This run uses the IHP SG13G2 PDK with a modified .lib file. The gates' delay, capacitance and power values were changed, so the results differ from those of the original IHP SG13G2. The other PDK files (.lef, .gds, wire RC) are unchanged.

===== src/rtl/var_write_tracer.sv =====
// Maps snooped data-memory writes back to microcode variable numbers and queues them as trace events.
// Write to FIFO head takes 2 cycles. When the FIFO is full and not popping, an event is dropped and ovf_count saturates.
module var_write_tracer #(
    parameter int DATA_W = 16,
    parameter int DEPTH  = 8,
    parameter int ADDR_W = 16
) (
    input  logic                   clk,
    input  logic                   rst,
    input  logic                   en,
    input  logic                   wr_en,
    input  logic [ADDR_W-1:0]      wr_addr,
    input  logic [DATA_W-1:0]      wr_data,
    input  logic [ADDR_W-1:0]      FP,
    input  logic [ADDR_W-1:0]      GP,
    output logic                   ev_valid,
    input  logic                   ev_ready,
    output logic [7:0]             ev_var,
    output logic                   ev_local,
    output logic [DATA_W-1:0]      ev_data,
    output logic [$clog2(DEPTH):0] level,
    output logic [7:0]             ovf_count
);
    localparam int PTR_W = $clog2(DEPTH);
    localparam int LVL_W = PTR_W + 1;
    localparam int HALF_W = ADDR_W - 1;
    localparam int ENT_W = 8 + 1 + DATA_W;
    localparam logic [LVL_W-1:0]  FULL_LVL  = LVL_W'(DEPTH);
    localparam logic [HALF_W-1:0] LOCAL_MAX = HALF_W'(14);
    localparam logic [HALF_W-1:0] GLOBAL_MAX = HALF_W'(239);

    logic              s1_valid;
    logic [ADDR_W-1:0] s1_addr, s1_fp, s1_gp;
    logic [DATA_W-1:0] s1_data;

    logic [ADDR_W-1:0] off_f, off_g;
    logic [HALF_W-1:0] half_f, half_g;
    logic              hit_l, hit_g, s2_match;
    logic [ENT_W-1:0]  s2_ent;

    logic [ENT_W-1:0]  mem [DEPTH];
    logic [PTR_W-1:0]  wr_ptr, rd_ptr;
    logic              push, pop;

    // Decode with the pointers captured alongside the address; the >= tests reject wrap-around offsets.
    always_comb begin
        off_f  = s1_addr - s1_fp;
        off_g  = s1_addr - s1_gp;
        half_f = off_f[ADDR_W-1:1];
        half_g = off_g[ADDR_W-1:1];
        hit_l  = (s1_addr >= s1_fp) && !off_f[0] && (half_f <= LOCAL_MAX);
        hit_g  = (s1_addr >= s1_gp) && !off_g[0] && (half_g <= GLOBAL_MAX);
        s2_match = s1_valid && (hit_l || hit_g);
        if (hit_l) begin
            s2_ent = {8'(half_f) + 8'd1, 1'b1, s1_data};
        end else begin
            s2_ent = {8'h10 + 8'(half_g), 1'b0, s1_data};
        end
    end

    assign ev_valid = (level != '0);
    assign pop      = ev_valid && ev_ready;
    assign push     = s2_match && ((level != FULL_LVL) || pop);
    assign {ev_var, ev_local, ev_data} = ev_valid ? mem[rd_ptr] : '0;

    always_ff @(posedge clk) begin
        if (rst) begin
            s1_valid  <= 1'b0;
            s1_addr   <= '0;
            s1_fp     <= '0;
            s1_gp     <= '0;
            s1_data   <= '0;
            wr_ptr    <= '0;
            rd_ptr    <= '0;
            level     <= '0;
            ovf_count <= '0;
        end else begin
            s1_valid <= en && wr_en;
            if (en && wr_en) begin
                s1_addr <= wr_addr;
                s1_fp   <= FP;
                s1_gp   <= GP;
                s1_data <= wr_data;
            end
            if (push) begin
                wr_ptr <= wr_ptr + 1'b1;
            end else if (s2_match && ovf_count != 8'hFF) begin
                ovf_count <= ovf_count + 8'd1;
            end
            if (pop) begin
                rd_ptr <= rd_ptr + 1'b1;
            end
            case ({push, pop})
                2'b10:   level <= level + 1'b1;
                2'b01:   level <= level - 1'b1;
                default: level <= level;
            endcase
        end
    end

    always_ff @(posedge clk) begin
        if (push) begin
            mem[wr_ptr] <= s2_ent;
        end
    end
endmodule

===== config.mk =====
export PLATFORM = ihp-sg13g2
export DESIGN_NAME = var_write_tracer
export DESIGN_NICKNAME = d
export VERILOG_FILES = /design/src/rtl/var_write_tracer.sv
export SDC_FILE = /design/constraint.sdc
export NUM_CORES = 1
export LEC_CHECK = 0
export BUFFER_PORTS_ARGS = -buffer_cell sg13g2_buf_2
export CORE_MARGIN = 22
export CORE_UTILIZATION = 55
export CTS_CLUSTER_DIAMETER = 80
export DETAILED_ROUTE_END_ITERATION = 7
export GPL_ROUTABILITY_DRIVEN = 1
export LIB_FILES = /design/modified/sg13g2_stdcell_typ_1p20V_25C.lib
export PLACE_DENSITY = 0.87
export SYNTH_ARGS = -nofsm -noshare
export SYNTH_HDL_FRONTEND = slang
export SYNTH_SLANG_ARGS = --single-unit

===== constraint.sdc =====
create_clock -name clk -period 2.2 [get_ports clk]
set_input_delay 0 -clock clk [delete_from_list [all_inputs] [get_ports clk]]
set_output_delay 0 -clock clk [all_outputs]
set_load 0.02 [all_outputs]

===== ihp-sg13g2_excerpts/config.mk =====
# Excerpt of ihp-sg13g2/config.mk
# The design's config.mk overrides what is set with ?=.
export DONT_USE_CELLS += \
sg13g2_lgcp_1 \
sg13g2_sighold \
sg13g2_slgcp_1 \
sg13g2_dfrbp_2
export MIN_ROUTING_LAYER    ?= Metal2
export MAX_ROUTING_LAYER    ?= Metal5

===== ihp-sg13g2_excerpts/tech.lef =====
# Excerpt of ihp-sg13g2/lef/sg13g2_tech.lef
LAYER Metal2
  TYPE ROUTING ;
  DIRECTION VERTICAL ;
  PITCH 0.48 ;
  WIDTH 0.20 ;
END Metal2
LAYER Metal3
  TYPE ROUTING ;
  DIRECTION HORIZONTAL ;
  PITCH 0.42 ;
  WIDTH 0.20 ;
END Metal3
LAYER Metal4
  TYPE ROUTING ;
  DIRECTION VERTICAL ;
  PITCH 0.48 ;
  WIDTH 0.20 ;
END Metal4
LAYER Metal5
  TYPE ROUTING ;
  DIRECTION HORIZONTAL ;
  PITCH 0.42 ;
  WIDTH 0.20 ;
END Metal5
# Excerpt of ihp-sg13g2/lef/sg13g2_stdcell.lef
SITE CoreSite
  CLASS CORE ;
  SIZE 0.48 BY 3.78 ;
END CoreSite

===== ihp-sg13g2_excerpts/setRC.tcl =====
# Excerpt of ihp-sg13g2/setRC.tcl
# Resistance in kohm and capacitance in pF, per um of wire. Final timing uses extracted values instead.
set_layer_rc -layer Metal2 -resistance 2.53519E-03 -capacitance 1.69121E-04
set_layer_rc -layer Metal3 -resistance 1.54329E-03 -capacitance 1.82832E-04
set_layer_rc -layer Metal4 -resistance 6.31424E-04 -capacitance 1.66454E-04
set_layer_rc -layer Metal5 -resistance 6.84051E-04 -capacitance 8.57431E-05
set_wire_rc -signal -resistance 2.07259E-03 -capacitance 1.73072E-04
set_wire_rc -clock -resistance 2.48603E-03 -capacitance 1.44812E-04

===== ihp-sg13g2_excerpts/modified/cells.lib =====
/* modified .lib: these are not the original PDK's values */
/* An excerpt, not the whole library; the values are the modified ones that the flow read. It holds,
   for a selection of cell families, the type with the most instances after synthesis of run 1. Some
   cells of the worst setup path after layout of run 1 are included. Some of that path's arcs have
   their delay table, with only the index points near the path's slews and loads. Of an arc's
   conditions, only those that set its delay on the path are kept. Further tables are examples, with
   their first few index points only. Everything else is left out. */
/* /design/modified/sg13g2_stdcell_typ_1p20V_25C.lib (modified) */
library (sg13g2_stdcell_typ_1p20V_25C) {
  delay_model : table_lookup;
  capacitive_load_unit (1,pf);
  leakage_power_unit : "1pW";
  time_unit : "1ns";
  voltage_unit : "1V";
  nom_voltage : 1.2;
  power_lut_template (POWER_7x7ds1) {
    variable_1 : input_transition_time;
    variable_2 : total_output_net_capacitance;
  }
  lu_table_template (TIMING_DELAY_7x7ds1) {
    variable_1 : input_net_transition;
    variable_2 : total_output_net_capacitance;
  }
  power_lut_template (passive_POWER_7x1ds1) {
    variable_1 : input_transition_time;
  }
  cell (sg13g2_a21oi_1) {
    area : 9.072;
    cell_leakage_power : 52.6594;
    pin (Y) {
      direction : "output";
      function : "!((A1*A2)+B1)";
    }
    pin (A1) {
      direction : "input";
      capacitance : 0.00319476;
    }
    pin (A2) {
      direction : "input";
      capacitance : 0.00323246;
    }
    pin (B1) {
      direction : "input";
      capacitance : 0.00305099;
    }
  }
  cell (sg13g2_a21oi_2) {
    area : 14.5152;
    pin (Y) {
      direction : "output";
      function : "!((A1*A2)+B1)";
      timing () {
        related_pin : "B1";
        timing_sense : negative_unate;
        timing_type : combinational;
        when : "(A1 * !A2)";
        cell_rise (TIMING_DELAY_7x7ds1) {
          index_1 ("0.0186, 0.0966, 0.174");
          index_2 ("0.001, 0.0468");
          values ( \
            "0.0442191, 0.194918", \
            "0.0726597, 0.233677", \
            "0.0892858, 0.270969" \
          );
        }
      }
    }
    pin (A1) {
      direction : "input";
      capacitance : 0.00616182;
    }
    pin (A2) {
      direction : "input";
      capacitance : 0.0064451;
    }
    pin (B1) {
      direction : "input";
      capacitance : 0.00597852;
    }
  }
  cell (sg13g2_a221oi_1) {
    area : 14.5152;
    pin (Y) {
      direction : "output";
      function : "!((A1*A2)+(B1*B2)+C1)";
      timing () {
        related_pin : "A2";
        timing_sense : negative_unate;
        timing_type : combinational;
        when : "(A1 * B1 * !B2 * !C1)";
        cell_rise (TIMING_DELAY_7x7ds1) {
          index_1 ("0.0186, 0.0966");
          index_2 ("0.001, 0.0234");
          values ( \
            "0.130483, 0.350107", \
            "0.163777, 0.384783" \
          );
        }
      }
    }
    pin (A1) {
      direction : "input";
      capacitance : 0.00314454;
    }
    pin (A2) {
      direction : "input";
      capacitance : 0.00318262;
    }
    pin (B1) {
      direction : "input";
      capacitance : 0.0031;
    }
    pin (B2) {
      direction : "input";
      capacitance : 0.00320183;
    }
    pin (C1) {
      direction : "input";
      capacitance : 0.00302725;
    }
  }
  cell (sg13g2_and2_1) {
    area : 9.072;
    cell_leakage_power : 134.858;
    pin (X) {
      direction : "output";
      function : "(A*B)";
      timing () {
        related_pin : "A";
        timing_sense : positive_unate;
        timing_type : combinational;
        cell_rise (TIMING_DELAY_7x7ds1) {
          index_1 ("0.0186, 0.0966, 0.174");
          index_2 ("0.001, 0.0234, 0.039");
          values ( \
            "0.0722643, 0.147239, 0.194876", \
            "0.107351, 0.183387, 0.23094", \
            "0.130376, 0.207313, 0.255112" \
          );
        }
      }
    }
    pin (A) {
      direction : "input";
      capacitance : 0.0020849;
    }
    pin (B) {
      direction : "input";
      capacitance : 0.00207962;
    }
  }
  cell (sg13g2_buf_1) {
    area : 7.2576;
    cell_leakage_power : 56.2617;
    pin (X) {
      direction : "output";
      function : "A";
      timing () {
        related_pin : "A";
        timing_sense : positive_unate;
        timing_type : combinational;
        cell_rise (TIMING_DELAY_7x7ds1) {
          index_1 ("0.0186, 0.0966");
          index_2 ("0.001, 0.0234, 0.039");
          values ( \
            "0.0626231, 0.145297, 0.200203", \
            "0.104548, 0.188027, 0.243023" \
          );
        }
      }
    }
    pin (A) {
      direction : "input";
      capacitance : 0.00160701;
    }
  }
  cell (sg13g2_dfrbpq_1) {
    area : 48.9888;
    cell_leakage_power : 229.732;
    pin (Q) {
      direction : "output";
      function : "IQ";
    }
    pin (CLK) {
      direction : "input";
      capacitance : 0.00213265;
      internal_power () {
        rise_power (passive_POWER_7x1ds1) {
          index_1 ("0.0186, 0.0966, 0.174");
          values ( \
            "0.0166807, 0.0160974, 0.0161372" \
          );
        }
      }
    }
    pin (D) {
      direction : "input";
      capacitance : 0.00109311;
    }
    pin (RESET_B) {
      direction : "input";
      capacitance : 0.00391673;
    }
    ff (IQ,IQN) {
      clear : "RESET_B'";
      clocked_on : "CLK";
      next_state : "D";
    }
  }
  cell (sg13g2_dfrbpq_2) {
    area : 50.8032;
    pin (Q) {
      direction : "output";
      function : "IQ";
      timing () {
        related_pin : "CLK";
        timing_sense : non_unate;
        timing_type : rising_edge;
        cell_rise (TIMING_DELAY_7x7ds1) {
          index_1 ("0.0186, 0.0966");
          index_2 ("0.001, 0.0468, 0.078");
          values ( \
            "0.125609, 0.179434, 0.212103", \
            "0.153771, 0.207589, 0.240233" \
          );
        }
      }
    }
    pin (CLK) {
      direction : "input";
      capacitance : 0.00213988;
    }
    pin (D) {
      direction : "input";
      capacitance : 0.00109593;
    }
    pin (RESET_B) {
      direction : "input";
      capacitance : 0.00395065;
    }
    ff (IQ,IQN) {
      clear : "RESET_B'";
      clocked_on : "CLK";
      next_state : "D";
    }
  }
  cell (sg13g2_inv_1) {
    area : 5.4432;
    cell_leakage_power : 47.8824;
    pin (Y) {
      direction : "output";
      function : "!(A)";
      timing () {
        related_pin : "A";
        timing_sense : negative_unate;
        timing_type : combinational;
        cell_rise (TIMING_DELAY_7x7ds1) {
          index_1 ("0.0186, 0.0966");
          index_2 ("0.001, 0.0234");
          values ( \
            "0.0158348, 0.0653706", \
            "0.0306717, 0.0980818" \
          );
        }
      }
    }
    pin (A) {
      direction : "input";
      capacitance : 0.00306817;
    }
  }
  cell (sg13g2_mux2_1) {
    area : 18.144;
    cell_leakage_power : 184.754;
    pin (X) {
      direction : "output";
      function : "(!S*A0)+(S*A1)";
      timing () {
        related_pin : "S";
        timing_sense : negative_unate;
        timing_type : combinational;
        when : "(A0 * !A1)";
        cell_fall (TIMING_DELAY_7x7ds1) {
          index_1 ("0.0186, 0.0966, 0.174");
          index_2 ("0.001, 0.0234");
          values ( \
            "0.167714, 0.247668", \
            "0.20811, 0.287976", \
            "0.233852, 0.313575" \
          );
        }
      }
      internal_power () {
        related_pin : "S";
        rise_power (POWER_7x7ds1) {
          index_1 ("0.0186, 0.0966");
          index_2 ("0.001, 0.0234");
          values ( \
            "0.00953061, 0.00993024", \
            "0.0094347, 0.00981407" \
          );
        }
      }
    }
    pin (A0) {
      direction : "input";
      capacitance : 0.0025303;
    }
    pin (A1) {
      direction : "input";
      capacitance : 0.002625;
    }
    pin (S) {
      direction : "input";
      capacitance : 0.00459578;
    }
  }
  cell (sg13g2_nand2_1) {
    area : 7.2576;
    cell_leakage_power : 40.6228;
    pin (Y) {
      direction : "output";
      function : "!(A*B)";
      internal_power () {
        related_pin : "B";
        rise_power (POWER_7x7ds1) {
          index_1 ("0.0186, 0.0966");
          index_2 ("0.001, 0.0234, 0.039");
          values ( \
            "0.00260868, 0.00280599, 0.00277299", \
            "0.00240467, 0.00262394, 0.00263089" \
          );
        }
      }
    }
    pin (A) {
      direction : "input";
      capacitance : 0.00285707;
    }
    pin (B) {
      direction : "input";
      capacitance : 0.00294834;
    }
  }
  cell (sg13g2_nand3_1) {
    area : 9.072;
    pin (Y) {
      direction : "output";
      function : "!(A*B*C)";
      timing () {
        related_pin : "B";
        timing_sense : negative_unate;
        timing_type : combinational;
        cell_fall (TIMING_DELAY_7x7ds1) {
          index_1 ("0.0186, 0.0966, 0.174");
          index_2 ("0.001, 0.0234");
          values ( \
            "0.0549142, 0.194302", \
            "0.0816799, 0.229757", \
            "0.09933, 0.262249" \
          );
        }
      }
    }
    pin (A) {
      direction : "input";
      capacitance : 0.00285097;
    }
    pin (B) {
      direction : "input";
      capacitance : 0.0029794;
    }
    pin (C) {
      direction : "input";
      capacitance : 0.00294938;
    }
  }
  cell (sg13g2_nor2_1) {
    area : 7.2576;
    cell_leakage_power : 40.6325;
    pin (Y) {
      direction : "output";
      function : "!(A+B)";
    }
    pin (A) {
      direction : "input";
      capacitance : 0.00328393;
    }
    pin (B) {
      direction : "input";
      capacitance : 0.00315258;
    }
  }
  cell (sg13g2_nor2b_2) {
    area : 12.7008;
    pin (Y) {
      direction : "output";
      function : "!(A+!B_N)";
      timing () {
        related_pin : "A";
        timing_sense : negative_unate;
        timing_type : combinational;
        cell_fall (TIMING_DELAY_7x7ds1) {
          index_1 ("0.0186, 0.0966");
          index_2 ("0.001, 0.0468");
          values ( \
            "0.0250652, 0.0952649", \
            "0.0491194, 0.153015" \
          );
        }
      }
    }
    pin (A) {
      direction : "input";
      capacitance : 0.00612538;
    }
    pin (B_N) {
      direction : "input";
      capacitance : 0.00289491;
    }
  }
  cell (sg13g2_o21ai_1) {
    area : 9.072;
    cell_leakage_power : 78.5168;
    pin (Y) {
      direction : "output";
      function : "!((A1+A2)*B1)";
      timing () {
        related_pin : "A1";
        timing_sense : negative_unate;
        timing_type : combinational;
        cell_rise (TIMING_DELAY_7x7ds1) {
          index_1 ("0.0186, 0.0966, 0.174");
          index_2 ("0.001, 0.0234");
          values ( \
            "0.0494627, 0.165484", \
            "0.0705577, 0.189464", \
            "0.0842742, 0.209986" \
          );
        }
      }
    }
    pin (A1) {
      direction : "input";
      capacitance : 0.00350641;
    }
    pin (A2) {
      direction : "input";
      capacitance : 0.00347422;
    }
    pin (B1) {
      direction : "input";
      capacitance : 0.00333802;
    }
  }
  cell (sg13g2_or2_1) {
    area : 9.072;
    cell_leakage_power : 66.6391;
    pin (X) {
      direction : "output";
      function : "(A+B)";
      timing () {
        related_pin : "A";
        timing_sense : positive_unate;
        timing_type : combinational;
        cell_rise (TIMING_DELAY_7x7ds1) {
          index_1 ("0.0186, 0.0966");
          index_2 ("0.001, 0.0234");
          values ( \
            "0.037202, 0.0807451", \
            "0.0617301, 0.105618" \
          );
        }
      }
    }
    pin (A) {
      direction : "input";
      capacitance : 0.00239469;
    }
    pin (B) {
      direction : "input";
      capacitance : 0.00222821;
    }
  }
  cell (sg13g2_tiehi) {
    area : 7.2576;
    cell_leakage_power : 29.033;
    pin (L_HI) {
      direction : "output";
      function : "1";
    }
  }
  cell (sg13g2_xnor2_1) {
    area : 14.5152;
    cell_leakage_power : 89.5928;
    pin (Y) {
      direction : "output";
      function : "!(A^B)";
      timing () {
        related_pin : "A";
        timing_sense : non_unate;
        timing_type : combinational;
        cell_rise (TIMING_DELAY_7x7ds1) {
          index_1 ("0.0186, 0.0966");
          index_2 ("0.001, 0.0234, 0.039");
          values ( \
            "0.055484, 0.190143, 0.281874", \
            "0.0835766, 0.222955, 0.315057" \
          );
        }
      }
    }
    pin (A) {
      direction : "input";
      capacitance : 0.00522826;
    }
    pin (B) {
      direction : "input";
      capacitance : 0.00473213;
    }
  }
}

Results with the modified .lib:
* Yosys cells after proc, flatten, opt, wreduce, memory -nomap -nowiden *
Memory sizes are Yosys's and may differ from the RTL's. A register that Yosys moved wholly into a read port is not among the register bits.
Cells that the tools add are included.

cells by class
  add/sub/neg operators = 9
  magnitude comparators = 4
  equal/unequal tests = 4
  muxes and demuxes = 7
  bitwise gates (word level) = 1
  reduce and logical (&&, ||, !) cells = 16

operator list
  operator               count
  $mux W25               2
  $ge A16 B16 Y1         2
  $sub A16 B16 Y16       2
  $add A8 B1 Y8 const B  2
  $le A15 B4 Y1 const B  1
  $le A15 B8 Y1 const B  1
  $logic_and A1 B1 Y1    9
  $add A5 B8 Y8 const A  1
  $ne A8 B8 Y1 const B   1
  $pmux W4 S2            1
  $add A3 B1 Y3 const B  2
  $mux W3                2
  $add A4 B1 Y4 const B  1
  $ne A4 B4 Y1 const B   1
  $reduce_bool A4 Y1     1
  $sub A4 B1 Y4 const B  1
  $eq A2 B1 Y1 const B   1
  $eq A2 B2 Y1 const B   1
  $logic_not A1 Y1       2
  $logic_or A1 B1 Y1     2
  $mux W1                2
  $reduce_and A2 Y1      1
  $reduce_bool A2 Y1     1
  $not A1 Y1             1

storage, ports and cells
  register bits after elaboration = 83
  RAM bits = 200
  input port bits = 69
  logic and storage cells = 51
  memories kept = 1

memories
  name  depth  bits a word  rd ports  clocked after memory_dff  write ports  line  source
  mem   8      25           1         1                         1            41    logic [ENT_W-1:0] mem [DEPTH];

* Longest topological paths before layout *
Gate-level depths: netlist of run 1.

  depth in word-level cells = 9
  depth in mapped cells = 16

* Worst setup path after synthesis of run 1 *
Ideal clock, no wire load.

  kind = reg-to-reg
  from = register s1_addr[7]
  to = memory mem[1][18] (netlist name)
  setup time = 0.094 ns
  arrival time = 2.264 ns
  path slack = -0.158 ns
  stages on the path, launching flop included = 17
  cells stage by stage = dfrbpq_1 > buf_4 > buf_8 > nor2b_2 > o21ai_1 > a221oi_1 > and2_1 > a21oi_1 > a221oi_1 > mux2_1 > nor2_2 > a21oi_2 > buf_8 > nor4_2 > buf_8 > buf_16 > mux2_1

on the way
  word-level cells in the longest chain between the ends = 8
  elaborated cells between the ends (all ways) = 16

RTL lines
  item                                            line    source
  start, declared                                 33      logic [ADDR_W-1:0] s1_addr, s1_fp, s1_gp;
  start signal, assigned                          80      s1_addr <= wr_addr;
  $sub A16 B16 Y16, or another cell as far along  47      off_f = s1_addr - s1_fp;
  $le A15 B4 Y1, or another cell as far along     51      hit_l = (s1_addr >= s1_fp) && !off_f[0] && (half_f <= LOCAL_MAX);
  $logic_and A1 B1 Y1 (on tied branches)          51, 52
  $logic_or A1 B1 Y1                              53      s2_match = s1_valid && (hit_l || hit_g);
  $logic_and A1 B1 Y1                             53
  $logic_and A1 B1 Y1                             63      assign push = s2_match && ((level != FULL_LVL) || pop);
  $mux W1                                         102     if (push) begin
  $mux W1 (implied by the code)                   103     mem[wr_ptr] <= s2_ent;
  end, declared                                   41

Several ways; a longest one is shown, not always the timed one.

* Worst setup path in the final report of run 1 *
  from = register s1_addr[1]
  to = memory mem[4][3] (netlist name)

on the way
  word-level cells in the longest chain between the ends = 8
  elaborated cells between the ends (all ways) = 15

RTL lines
  item                                            line
  $sub A16 B16 Y16, or another cell as far along  47
  $le A15 B4 Y1, or another cell as far along     51
  $logic_and A1 B1 Y1 (on tied branches)          51, 52
  $logic_or A1 B1 Y1 (*)                          53
  $logic_and A1 B1 Y1 (*)                         53
  $logic_and A1 B1 Y1 (*)                         63
  $mux W1 (*)                                     102
  $mux W1 (implied by the code) (*)               103

Every way passes the cells marked *; elsewhere a longest branch is shown, timed or not.

* Cells and area after synthesis of run 1, for the excerpt's cell types *
instances and area
  cell                           count  area (um^2)
  dfrbpq_1                       286    14010.8
  mux2_1                         223    4046.1
  nand2_1                        194    1408.0
  a21oi_1                        116    1052.4
  buf_1                          93     675.0
  nor2_1                         68     493.5
  o21ai_1                        36     326.6
  inv_1                          23     125.2
  a221oi_1                       20     290.3
  xnor2_1                        20     290.3
  nand3_1                        18     163.3
  and2_1                         16     145.2
  nor2b_2                        12     152.4
  or2_1                          6      54.4
  a21oi_2                        4      58.1
  tiehi                          1      7.3
  types not in the excerpt (23)  327    5813.2
  all cells                      1463   29111.9

* Worst setup path after layout of run 1, arc by arc *
With extracted wires. A load is pins plus wire; the timer also models wire resistance, so a delay can differ from the table's value at that load.

start of the path
  kind = reg-to-reg
  clock arrival at the launching flip-flop = 0.3690 ns

arc by arc
  cell      timing arc  edge in and out  input wire delay (ns)  input transition (ns)  fanout  load capacitance (pF)  cell delay (ns)  output arrival (ns)
  dfrbpq_2  CLK->Q      rise->rise       0.0000                 0.0316                 5       0.0323                 0.1669           0.5359
  buf_8     A->X        rise->rise       0.0003                 0.0571                 2       0.0128                 0.0998           0.6360
  nor2b_2   A->Y        rise->fall       0.0002                 0.0274                 1       0.0091                 0.0408           0.6770
  a21oi_2   B1->Y       fall->rise       0.0001                 0.0399                 3       0.0193                 0.1132           0.7903
  a21o_2    A2->X       rise->rise       0.0007                 0.1145                 7       0.0238                 0.1859           0.9769
  buf_1     A->X        rise->rise       0.0001                 0.0706                 1       0.0027                 0.0967           1.0737
  buf_1     A->X        rise->rise       0.0000                 0.0291                 1       0.0040                 0.0794           1.1531
  nand3_1   B->Y        rise->fall       0.0000                 0.0333                 2       0.0147                 0.1463           1.2995
  a21oi_2   A2->Y       fall->rise       0.0001                 0.1461                 2       0.0214                 0.1700           1.4696
  nor4_2    A->Y        rise->fall       0.0006                 0.1307                 2       0.0164                 0.1210           1.5912
  a221oi_1  A2->Y       fall->rise       0.0004                 0.0804                 2       0.0119                 0.2638           1.8554
  a21oi_2   A2->Y       rise->fall       0.0002                 0.2291                 5       0.0428                 0.2353           2.0909
  buf_1     A->X        fall->fall       0.0016                 0.1807                 1       0.0101                 0.1640           2.2565
  nor4_2    B->Y        fall->rise       0.0002                 0.0556                 2       0.0085                 0.2041           2.4608
  buf_2     A->X        rise->rise       0.0001                 0.1723                 1       0.0260                 0.1973           2.6582
  buf_16    A->X        rise->rise       0.0008                 0.0836                 5       0.0707                 0.1269           2.7858
  buf_8     A->X        rise->rise       0.0017                 0.0417                 2       0.0207                 0.0942           2.8817
  mux2_1    S->X        rise->fall       0.0002                 0.0308                 1       0.0053                 0.1894           3.0712

end of the path
  arrival time = 3.0713 ns
  required time = 2.4656 ns
  path slack = -0.6057 ns

Results with the modified .lib:
==> metrics.csv, run 1 <==
metric;value;unit
initial_utilization;55.8;%
metal3WireLength;28900;um
power_frac_comb;11.4;%
num_tap_cells;0;
drc;0;
core;52100;um^2
synth_ff_type;dfrbpq_1;
required;2.47;ns
ys_types;39;
avgRoutedWirePerCell;34.8;um
critPathArrivalTime;3.07;ns
synth.area.top_cells;dfrbpq_1, mux2_1, mux4_1;
overflow;0;
vdd_drop_max;7.19;mV
worstSetupEndpointType;flop;
hp-class;input port to flop;
hold_viol;0;
max_slew_margin;80.1;%
final_area;38900;um^2
tightestPinTransition;0.498;ns
numCtsBuffers;45;
drv_fanout;0;
nets;2331;
cts_root_buf;buf_8;
sequentialPowerShare;60.9;%
cp-start-kind;flop;
p_int;0.0155;W
synth_top_area_share;48.1;%
h-tree-depth;3;
timing.hold.ws;0.0831;ns
final_core_util;74.5;%
clock_skew;0.0150;ns
finalCriticalPeriod;2.81;ns
yosys.area.top_type;dfrbpq_1;
grt_max_degree;9;
critPathMaxFanout;7;
synth_cells;1463;
cts_sinks;286;
gp_congestion;0.529;
synth_seq_cells;286;
ys_seq_area_share;48.1;%
io_buffers;106;
setup_ws;-0.606;ns
clk_pin_slew_worst_paths;0.03;ns
place_ws;-0.681;ns
nFillCells;1853;
die_area;75100;um^2
antenna_found_initial;0;
power.leakage;622;nW
die_h;274;um
rows;60;
yosysWarnings;1;
place_area;33000;um^2
max-cap-violations;0;
dr.pass1.iters;5;
netSwitchingPower;0.00256;W
top_layer_used;Metal5;
max_freq;0.356;GHz
grt_pass1_vias;14100;
postRouteAntennaNets;0;
synth.avg_cell_area;19.9;um^2
cts_tree;built;
p_clk_share;27.7;%
area_growth;33.5;%
drtIter0Drc;1173;
drt-vias-per-instance;6.51;
grt_pass1_wl;109000;um
fin_crit_sh;128;%
wl_metal2;41800;um
routed-wl-metal4;8140;um
antennaDiodeCount;0;
layout-drive-gt1-share;15.8;%
via_count;14800;
power_density;464;nW/um^2
track_usage;12.4;%
totalWireLength;78800;um
finalSetupViolCount;215;
status;finished, violations left;
violations;setup timing;
slew_violations;0;
clock_latency;0.37;ns
rsz0062_at_grt;true;
switching_share;14.2;%
critPathKind;flop to flop;
dp_hpwl;44800;um
pin_count;107;
netlist_area;29100;um^2
clockBufferDepth;3;
die_w;274;um
==> cell usage after synthesis (6+ instances only) <==
cell type and number:
nand4_1 14, a221oi_1 20, buf_1 93, nor2_1 68, and2_1 16, or2_1 6, and3_1 8, dfrbpq_1 286
nand3_1 18, nor2b_1 43, nor4_2 15, buf_2 12, mux4_1 50, xor2_1 17, nor2b_2 12, nor4_1 8
nand2_1 194, buf_16 12, a21oi_1 116, nor3_1 12, xnor2_1 20, inv_1 23, mux2_1 223, buf_4 9
a21o_1 13, buf_8 29, nand2b_1 62, o21ai_1 36
==> power by group through the flow <==
stage               Sequential [W]  Clock [W]  Combinational, W
global placement            0.0111          0           0.00165
detailed placement          0.0111          0           0.00171
floorplan                   0.0110          0           0.00122
finish                      0.0110    0.00500           0.00205
CTS                         0.0110    0.00487           0.00190
global route                0.0110    0.00514           0.00218
==> cells in the final DEF (no fill, tap or decap), types with 14 or more instances in the layout <==
cell	synthesis	routed
nor2_1	68	64
nand2b_1	62	61
nor2b_2	12	18
inv_1	23	24
buf_2	12	148
xnor2_1	20	20
mux2_1	223	221
nand2_1	194	193
buf_16	12	78
nor2b_1	43	37
xor2_1	17	17
dfrbpq_1	286	278
mux4_1	50	50
a21oi_1	116	112
a221oi_1	20	20
dlygate4sd3_1	0	68
o21ai_1	36	36
buf_8	29	56
and2_1	16	16
tiehi	1	286
nor4_2	15	21
nand4_1	14	14
buf_1	93	320
nand3_1	18	18
==> sequential cells by signal, indices dropped and copies added (netlist names), named ones only <==
| signal | count |
|---|---|
| mem | 200 |
| s1_addr | 16 |
| s1_data | 16 |
| s1_fp | 16 |
| s1_gp | 16 |
| ovf_count | 8 |
| level | 4 |
| rd_ptr | 3 |
| wr_ptr | 3 |
| s1_valid | 1 |
==> cell type report <==
class,instances,area [um^2],share of cell area [%]
multi-input combinational,998,13000,33.4
clock inverter,1,5.44,0.0140
tie,286,2080,5.34
timing repair buffer,622,7620,19.6
clock buffer,49,2030,5.22
inverter,23,125,0.322
sequential,286,14000,36.1
==> worst paths after layout <==
kind               start           to  slack [ns]  cells past startpoint
min reg2reg  s1_data[15]  s1_data[15]        0.25                      2
max reg2reg   s1_addr[1]    mem[4][3]       -0.61                     17
min                  rst  s1_addr[12]        0.08                      3
max           s1_addr[1]    mem[4][3]       -0.61                     17
==> routing by layer <==
metal / global-route usage [%] / up-vias
Metal1: - / 6655
Metal2: 34.1 / 7117
Metal3: 16.3 / 973
Metal4: 1.51 / 9
Metal5: 0 / -
==> logic make-up (layout without fill, tap and decap cells) <==
kind of cell / after synthesis / count (layout) / share of synthesized area (%)
compound gates: 193 / 193 / 6.65
flops: 286 / 286 / 48.1
simple gates: 495 / 495 / 15.1
buf+inv: 178 / 695 / 7.79
xor+xnor: 37 / 37 / 1.84
mux: 273 / 273 / 20.4
other cells: 1 / 286 / 0.0249
==> through the flow <==
stage	power [W]	std cells	TNS, ns
finish	0.0180	2265	-111.89
global route	0.0183	2265	-140.36
CTS	0.0178	2252	-80.89
detailed placement	0.0128	2091	-118.41
global placement	0.0127	2091	-101.59
floorplan	0.0123	1748	-12.80
==> worst max-delay path, stage by stage (launching register included) <==
cell	delay, ns
dfrbpq_2	0.17
buf_8	0.10
nor2b_2	0.04
a21oi_2	0.11
a21o_2	0.19
buf_1	0.10
buf_1	0.08
nand3_1	0.15
a21oi_2	0.17
nor4_2	0.12
a221oi_1	0.26
a21oi_2	0.24
buf_1	0.16
nor4_2	0.20
buf_2	0.20
buf_16	0.13
buf_8	0.09
mux2_1	0.19
==> what timing repair did <==
action / 4_1_cts / 5_1_grt
pin swaps: 40 / 43
setup buffers: 50 / 25
hold endpoints to repair: 65 / 0
hold buffers: 68 / 0
cloned: 0 / 0
resized for setup: 176 / 77
endpoints found under the setup margin: 215 / 228
Power figures use the tool's default switching activity.
==> run 2: changes to the inputs <==
- CTS_BUF_LIST: default -> sg13g2_buf_16
Results with the modified .lib:
==> run 2 against run 1 <==
  * The flow still finishes with violations (setup timing)
  * Core utilization rose by 0.40 points
  * Critical endpoint is now mem[7][4]
  * Die area unchanged
  * Worst setup slack worse by 0.096 ns
  * Via count increased by 1.6%
  * Maximum frequency down 3.3%
  * Register-to-register slack got worse by 0.096 ns
  * Critical path type unchanged
==> metrics.csv, run 2 (same netlist as run 1, synthesis figures left out) <==
metric;value;unit
status;finished, violations left;
violations;setup timing;
final_core_util;74.9;%
max-cap-violations;0;
overflow;0;
power_density;473;nW/um^2
p_int;0.0158;W
hp-start;rst;
clock_latency;0.33;ns
cp-start-kind;flop;
grt_pass1_wl;108000;um
vdd_drop_max;6.96;mV
r2r-start;s1_fp[1];
worstSetupEndpointType;flop;
p_clk_share;29.4;%
rows;60;
antennaDiodeCount;0;
setup_ws;-0.701;ns
critPathTopFamily;simple AND/OR/NAND/NOR gates;
layout_common_cells;buf_1, tiehi, dfrbpq_1, mux2_1, nand2_1;
power_frac_comb;11.1;%
die_area;75100;um^2
final_area;39100;um^2
critPathArrivalTime;3.13;ns
multi_input_area;13000;um^2
initial_utilization;55.8;%
r2r_cells;17;
switching_share;14.4;%
antenna_found_initial;0;
required;2.43;ns
layout-drive-gt1-share;15.2;%
drt-vias-per-instance;6.63;
drtIter0Drc;1267;
die_h;274;um
crit-reg2reg-capture;mem[7][4];
r2r_slack;-0.70;ns
metal3WireLength;29300;um
max_freq;0.345;GHz
max_slew_margin;79.2;%
numCtsBuffers;45;
via_count;15000;
clockBufferDepth;3;
totalWireLength;81200;um
timing.hold.ws;0.129;ns
crit_path_cell_trace;buf_2 > nor2b_2 > buf_1 > o21ai_1 > o21ai_1 > mux2_1 > a21o_1 > nand4_1 > nor4_2 > and4_1 > a21oi_2 > buf_8 > nor4_2 > buf_8 > buf_16 > buf_16 > mux2_1;
nFillCells;1827;
grt_pass1_vias;14000;
place_area;33000;um^2
seq_area;14000;um^2
cp_slowest_cell;and4_1;
die_w;274;um
grt_max_degree;9;
critPathMaxFanout;6;
clk_pin_slew_worst_paths;0.03;ns
wl_metal2;42900;um
cp.depth;17;
drc;0;
io_buffers;106;
area_growth;34.2;%
dr.pass1.iters;5;
finalSetupTns;-122.04;ns
postRouteAntennaNets;0;
gp_congestion;0.529;
track_usage;12.4;%
hp-class;input port to flop;
h-tree-depth;3;
hold_viol;0;
final_common_cell;buf_1;
regMostFlops;mem;
netSwitchingPower;0.00266;W
nets;2326;
core;52100;um^2
cts_tree;built;
sequentialPowerShare;59.4;%
num_tap_cells;0;
cpPeakStageDelay;0.24;ns
power.leakage;620;nW
finalCriticalPeriod;2.90;ns
critPathKind;flop to flop;
cts_sinks;286;
routed-wl-metal4;8910;um
clock_skew;0.0195;ns
dp_hpwl;44800;um
slew_violations;0;
hold_path_depth;3;
holdPathEnd;s1_addr[8];
fin_crit_sh;132;%
avgRoutedWirePerCell;35.9;um
rsz0062_at_grt;true;
tightestPinTransition;0.523;ns
pin_count;107;
finalSetupViolCount;215;
largest_reg_flops;200;
drv_fanout;0;
critPathBufInv;6;
cts_root_buf;buf_16;
## run 2: through the flow
step                      setup slack (ns)  std cells  power, W
after floorplan                    -0.0896       1748    0.0123
final                               -0.701       2260    0.0185
after CTS                           -0.489       2247    0.0181
after detailed placement            -0.681       2091    0.0128
after global routing                -0.842       2260    0.0188
after global placement              -0.603       2091    0.0127
## run 2: area by class of cell
class / count / area share (%)
Clock buffer: 49 / 5.69
Clock inverter: 1 / 0.0139
Inverter: 23 / 0.320
Multi-Input combinational cell: 998 / 33.2
Sequential cell: 286 / 35.9
Tie cell: 286 / 5.31
Timing Repair Buffer: 617 / 19.6
## run 2: how the worst max path moves through the flow
stage	from	end	slack (ns)
floorplan	s1_fp[2]	mem[4][18]	-0.09
global placement	s1_fp[1]	mem[0][4]	-0.60
detailed placement	s1_fp[1]	mem[2][4]	-0.68
CTS	s1_fp[2]	mem[1][15]	-0.49
global route	s1_addr[1]	mem[7][6]	-0.84
finish	s1_fp[1]	mem[7][4]	-0.70
## run 2: routing by layer
metal	global-route usage (%)	vias up	share of wire, %
Metal1	-	6655	-
Metal2	34.2	7281	53
Metal3	16.3	1040	36
Metal4	1.24	18	11
Metal5	0	-	0.13
## run 2: power groups by stage
stage / logic (W) / clock network [W] / registers (W)
2_1_floorplan: 0.00122 / 0 / 0.0110
3_3_place_gp: 0.00165 / 0 / 0.0111
3_5_place_dp: 0.00171 / 0 / 0.0111
4_1_cts: 0.00185 / 0.00527 / 0.0110
5_1_grt: 0.00218 / 0.00558 / 0.0110
6_report: 0.00206 / 0.00544 / 0.0110
## run 2: worst min-delay path, cell delays in order
cell     delay (ns)
buf_2          0.15
buf_1          0.19
a21oi_1        0.06
## run 2: timing repair
| action | CTS | global route |
|---|---|---|
| resized for setup | 169 | 87 |
| setup buffers | 42 | 26 |
| pin swaps | 34 | 41 |
| endpoints found under the setup margin | 215 | 231 |
| endpoints found under the hold margin | 64 | 0 |
| hold buffers | 67 | 0 |
==> run 3: changes to the inputs <==
- PLACE_DENSITY: 0.87 -> 0.83
- clock period: 2.2 -> 3.2 ns (I/O delays scaled with it)
Results with the modified .lib:
==> run 3 against run 2 <==
  * The flow now finishes without violations
  * Critical path type unchanged
  * Final area shrank 12%
  * Sequential share of layout area grew 4.9 points
  * Power shrank 33%
  * Hold slack lost 0.071 ns
  * Maximum frequency shrank 5.8%
  * Die area is the same
  * Via count shrank 21%
  * Sequential power shrank 31%
  * Largest cell class unchanged
  * Global-route usage shrank 3.0 points
  * Clock skew shrank 0.0081 ns
  * Sequential cell count is the same
==> metrics.csv, run 3 (same netlist as run 1, synthesis figures left out) <==
metric;value;unit
drtIter0Drc;572;
hold_viol;0;
totalWireLength;55100;um
die_w;274;um
clock_skew;0.0114;ns
h-tree-depth;3;
p_int;0.0108;W
io_buffers;106;
grt_pass1_wl;84100;um
r2r_slack;0.12;ns
finalSetupTns;0;ns
r2r-start;s1_fp[2];
netSwitchingPower;0.00156;W
hp-start;ev_ready;
hp-class;input port to flop;
switching_share;12.6;%
drt-vias-per-instance;6.04;
finalCriticalPeriod;3.08;ns
power_frac_comb;9.3;%
numCtsBuffers;46;
regMostFlops;mem;
cts_root_buf;buf_16;
via_count;11800;
place_area;31000;um^2
finalSetupViolCount;0;
rows;60;
metal3WireLength;22000;um
fin_crit_sh;96.2;%
drc;0;
antennaDiodeCount;0;
tightestPinTransition;0.592;ns
nets;2017;
core;52100;um^2
r2r_cells;15;
area_growth;18.1;%
timing.hold.ws;0.0579;ns
die_area;75100;um^2
power.leakage;693;nW
wl_metal2;31400;um
placedCellCount;1828;
status;finished clean;
critPathMaxFanout;8;
gp_congestion;0.518;
power_density;360;nW/um^2
holdPathEnd;level[3];
max_slew_margin;76.4;%
cts_sinks;286;
worstSetupEndpointType;flop;
max-cap-violations;0;
clockBufferDepth;3;
die_h;274;um
cts_tree;built;
clock_latency;0.32;ns
max_freq;0.325;GHz
hold_path_depth;4;
overflow;0;
grt_pass1_vias;11800;
critPathKind;flop to flop;
required;3.42;ns
dr.pass1.iters;5;
num_tap_cells;0;
largest_reg_flops;200;
cp-start-kind;flop;
antenna_found_initial;0;
critPathArrivalTime;3.30;ns
avgRoutedWirePerCell;28.2;um
finalNonFillerCells;1953;
pin_count;107;
routed-wl-metal4;1710;um
initial_utilization;55.8;%
layout_common_cells;dfrbpq_1, tiehi, mux2_1, nand2_1, buf_2;
nFillCells;2316;
layout-drive-gt1-share;11.0;%
total_power;0.0124;W
postRouteAntennaNets;0;
p_clk_share;29.7;%
final_area;34400;um^2
vdd_drop_max;5.62;mV
drv_fanout;0;
clk_pin_slew_worst_paths;0.03;ns
grt_max_degree;9;
dp_hpwl;40800;um
track_usage;9.37;%
slew_violations;0;
crit-reg2reg-capture;mem[5][19];
sequentialPowerShare;61.0;%
## run 3: cell type report
cell class              count  area (um^2)  area share (%)
clock buffers              50         2270            6.60
inverters                  23          125           0.364
repair buffers            307         3050            8.87
clock inverters             3         16.3          0.0475
flip-flops and latches    286        14000            40.7
tie cells                 286         2080            6.04
multi-input cells         998        12800            37.3
## run 3: repair_timing
item / in CTS / in global routing
hold buffers: 65 / 0
endpoints found under the hold margin: 64 / 0
setup buffers: 0 / 7
resized for setup: 0 / 3
setup endpoints to repair: 0 / 141
## run 3: metrics by stage
step | utilization (%) | setup slack, ns
3_3_place_gp | 59.4 | 0.168
6_report | 65.9 | 0.122
2_1_floorplan | - | 0.842
4_1_cts | 65.8 | 0.00717
5_1_grt | 65.9 | -0.0378
3_5_place_dp | 59.4 | 0.0320
## run 3: critical path: stages, from the launching register on
cell and delay [ns]:
dfrbpq_1 0.16, nand2b_2 0.15, a221oi_1 0.29, a221oi_1 0.16
buf_2 0.19, nor2_2 0.11, xnor2_1 0.11, a221oi_1 0.13
nor4_2 0.21, and4_1 0.26, a21oi_2 0.12, buf_1 0.16
nor4_2 0.17, buf_2 0.25, buf_1 0.26, mux2_1 0.26
## run 3: worst max-delay path by stage
stage / endpoint / slack [ns] / start
after detailed placement: mem[2][13] / 0.03 / s1_fp[2]
after CTS: mem[2][12] / 0.007 / s1_fp[2]
after floorplan: mem[1][18] / 0.84 / s1_addr[7]
after global routing: mem[5][6] / -0.04 / s1_fp[2]
final: mem[5][19] / 0.12 / s1_fp[2]
after global placement: mem[2][13] / 0.17 / s1_fp[1]
## run 3: metal layers
metal   GRT usage (%)  part of all wire [%]  up-vias
Metal1              -                     -     6025
Metal2           25.0                    57     5461
Metal3           13.4                    40      311
Metal4          0.353                   3.1        0
Metal5              0                     0        -
## run 3: power by group through the flow
stage,clock (W),sequential [W],combinational [W]
floorplan,0,0.00759,0.000840
global placement,0,0.00762,0.00105
detailed placement,0,0.00762,0.00107
CTS,0.00369,0.00755,0.00114
global route,0.00382,0.00756,0.00125
finish,0.00368,0.00755,0.00116
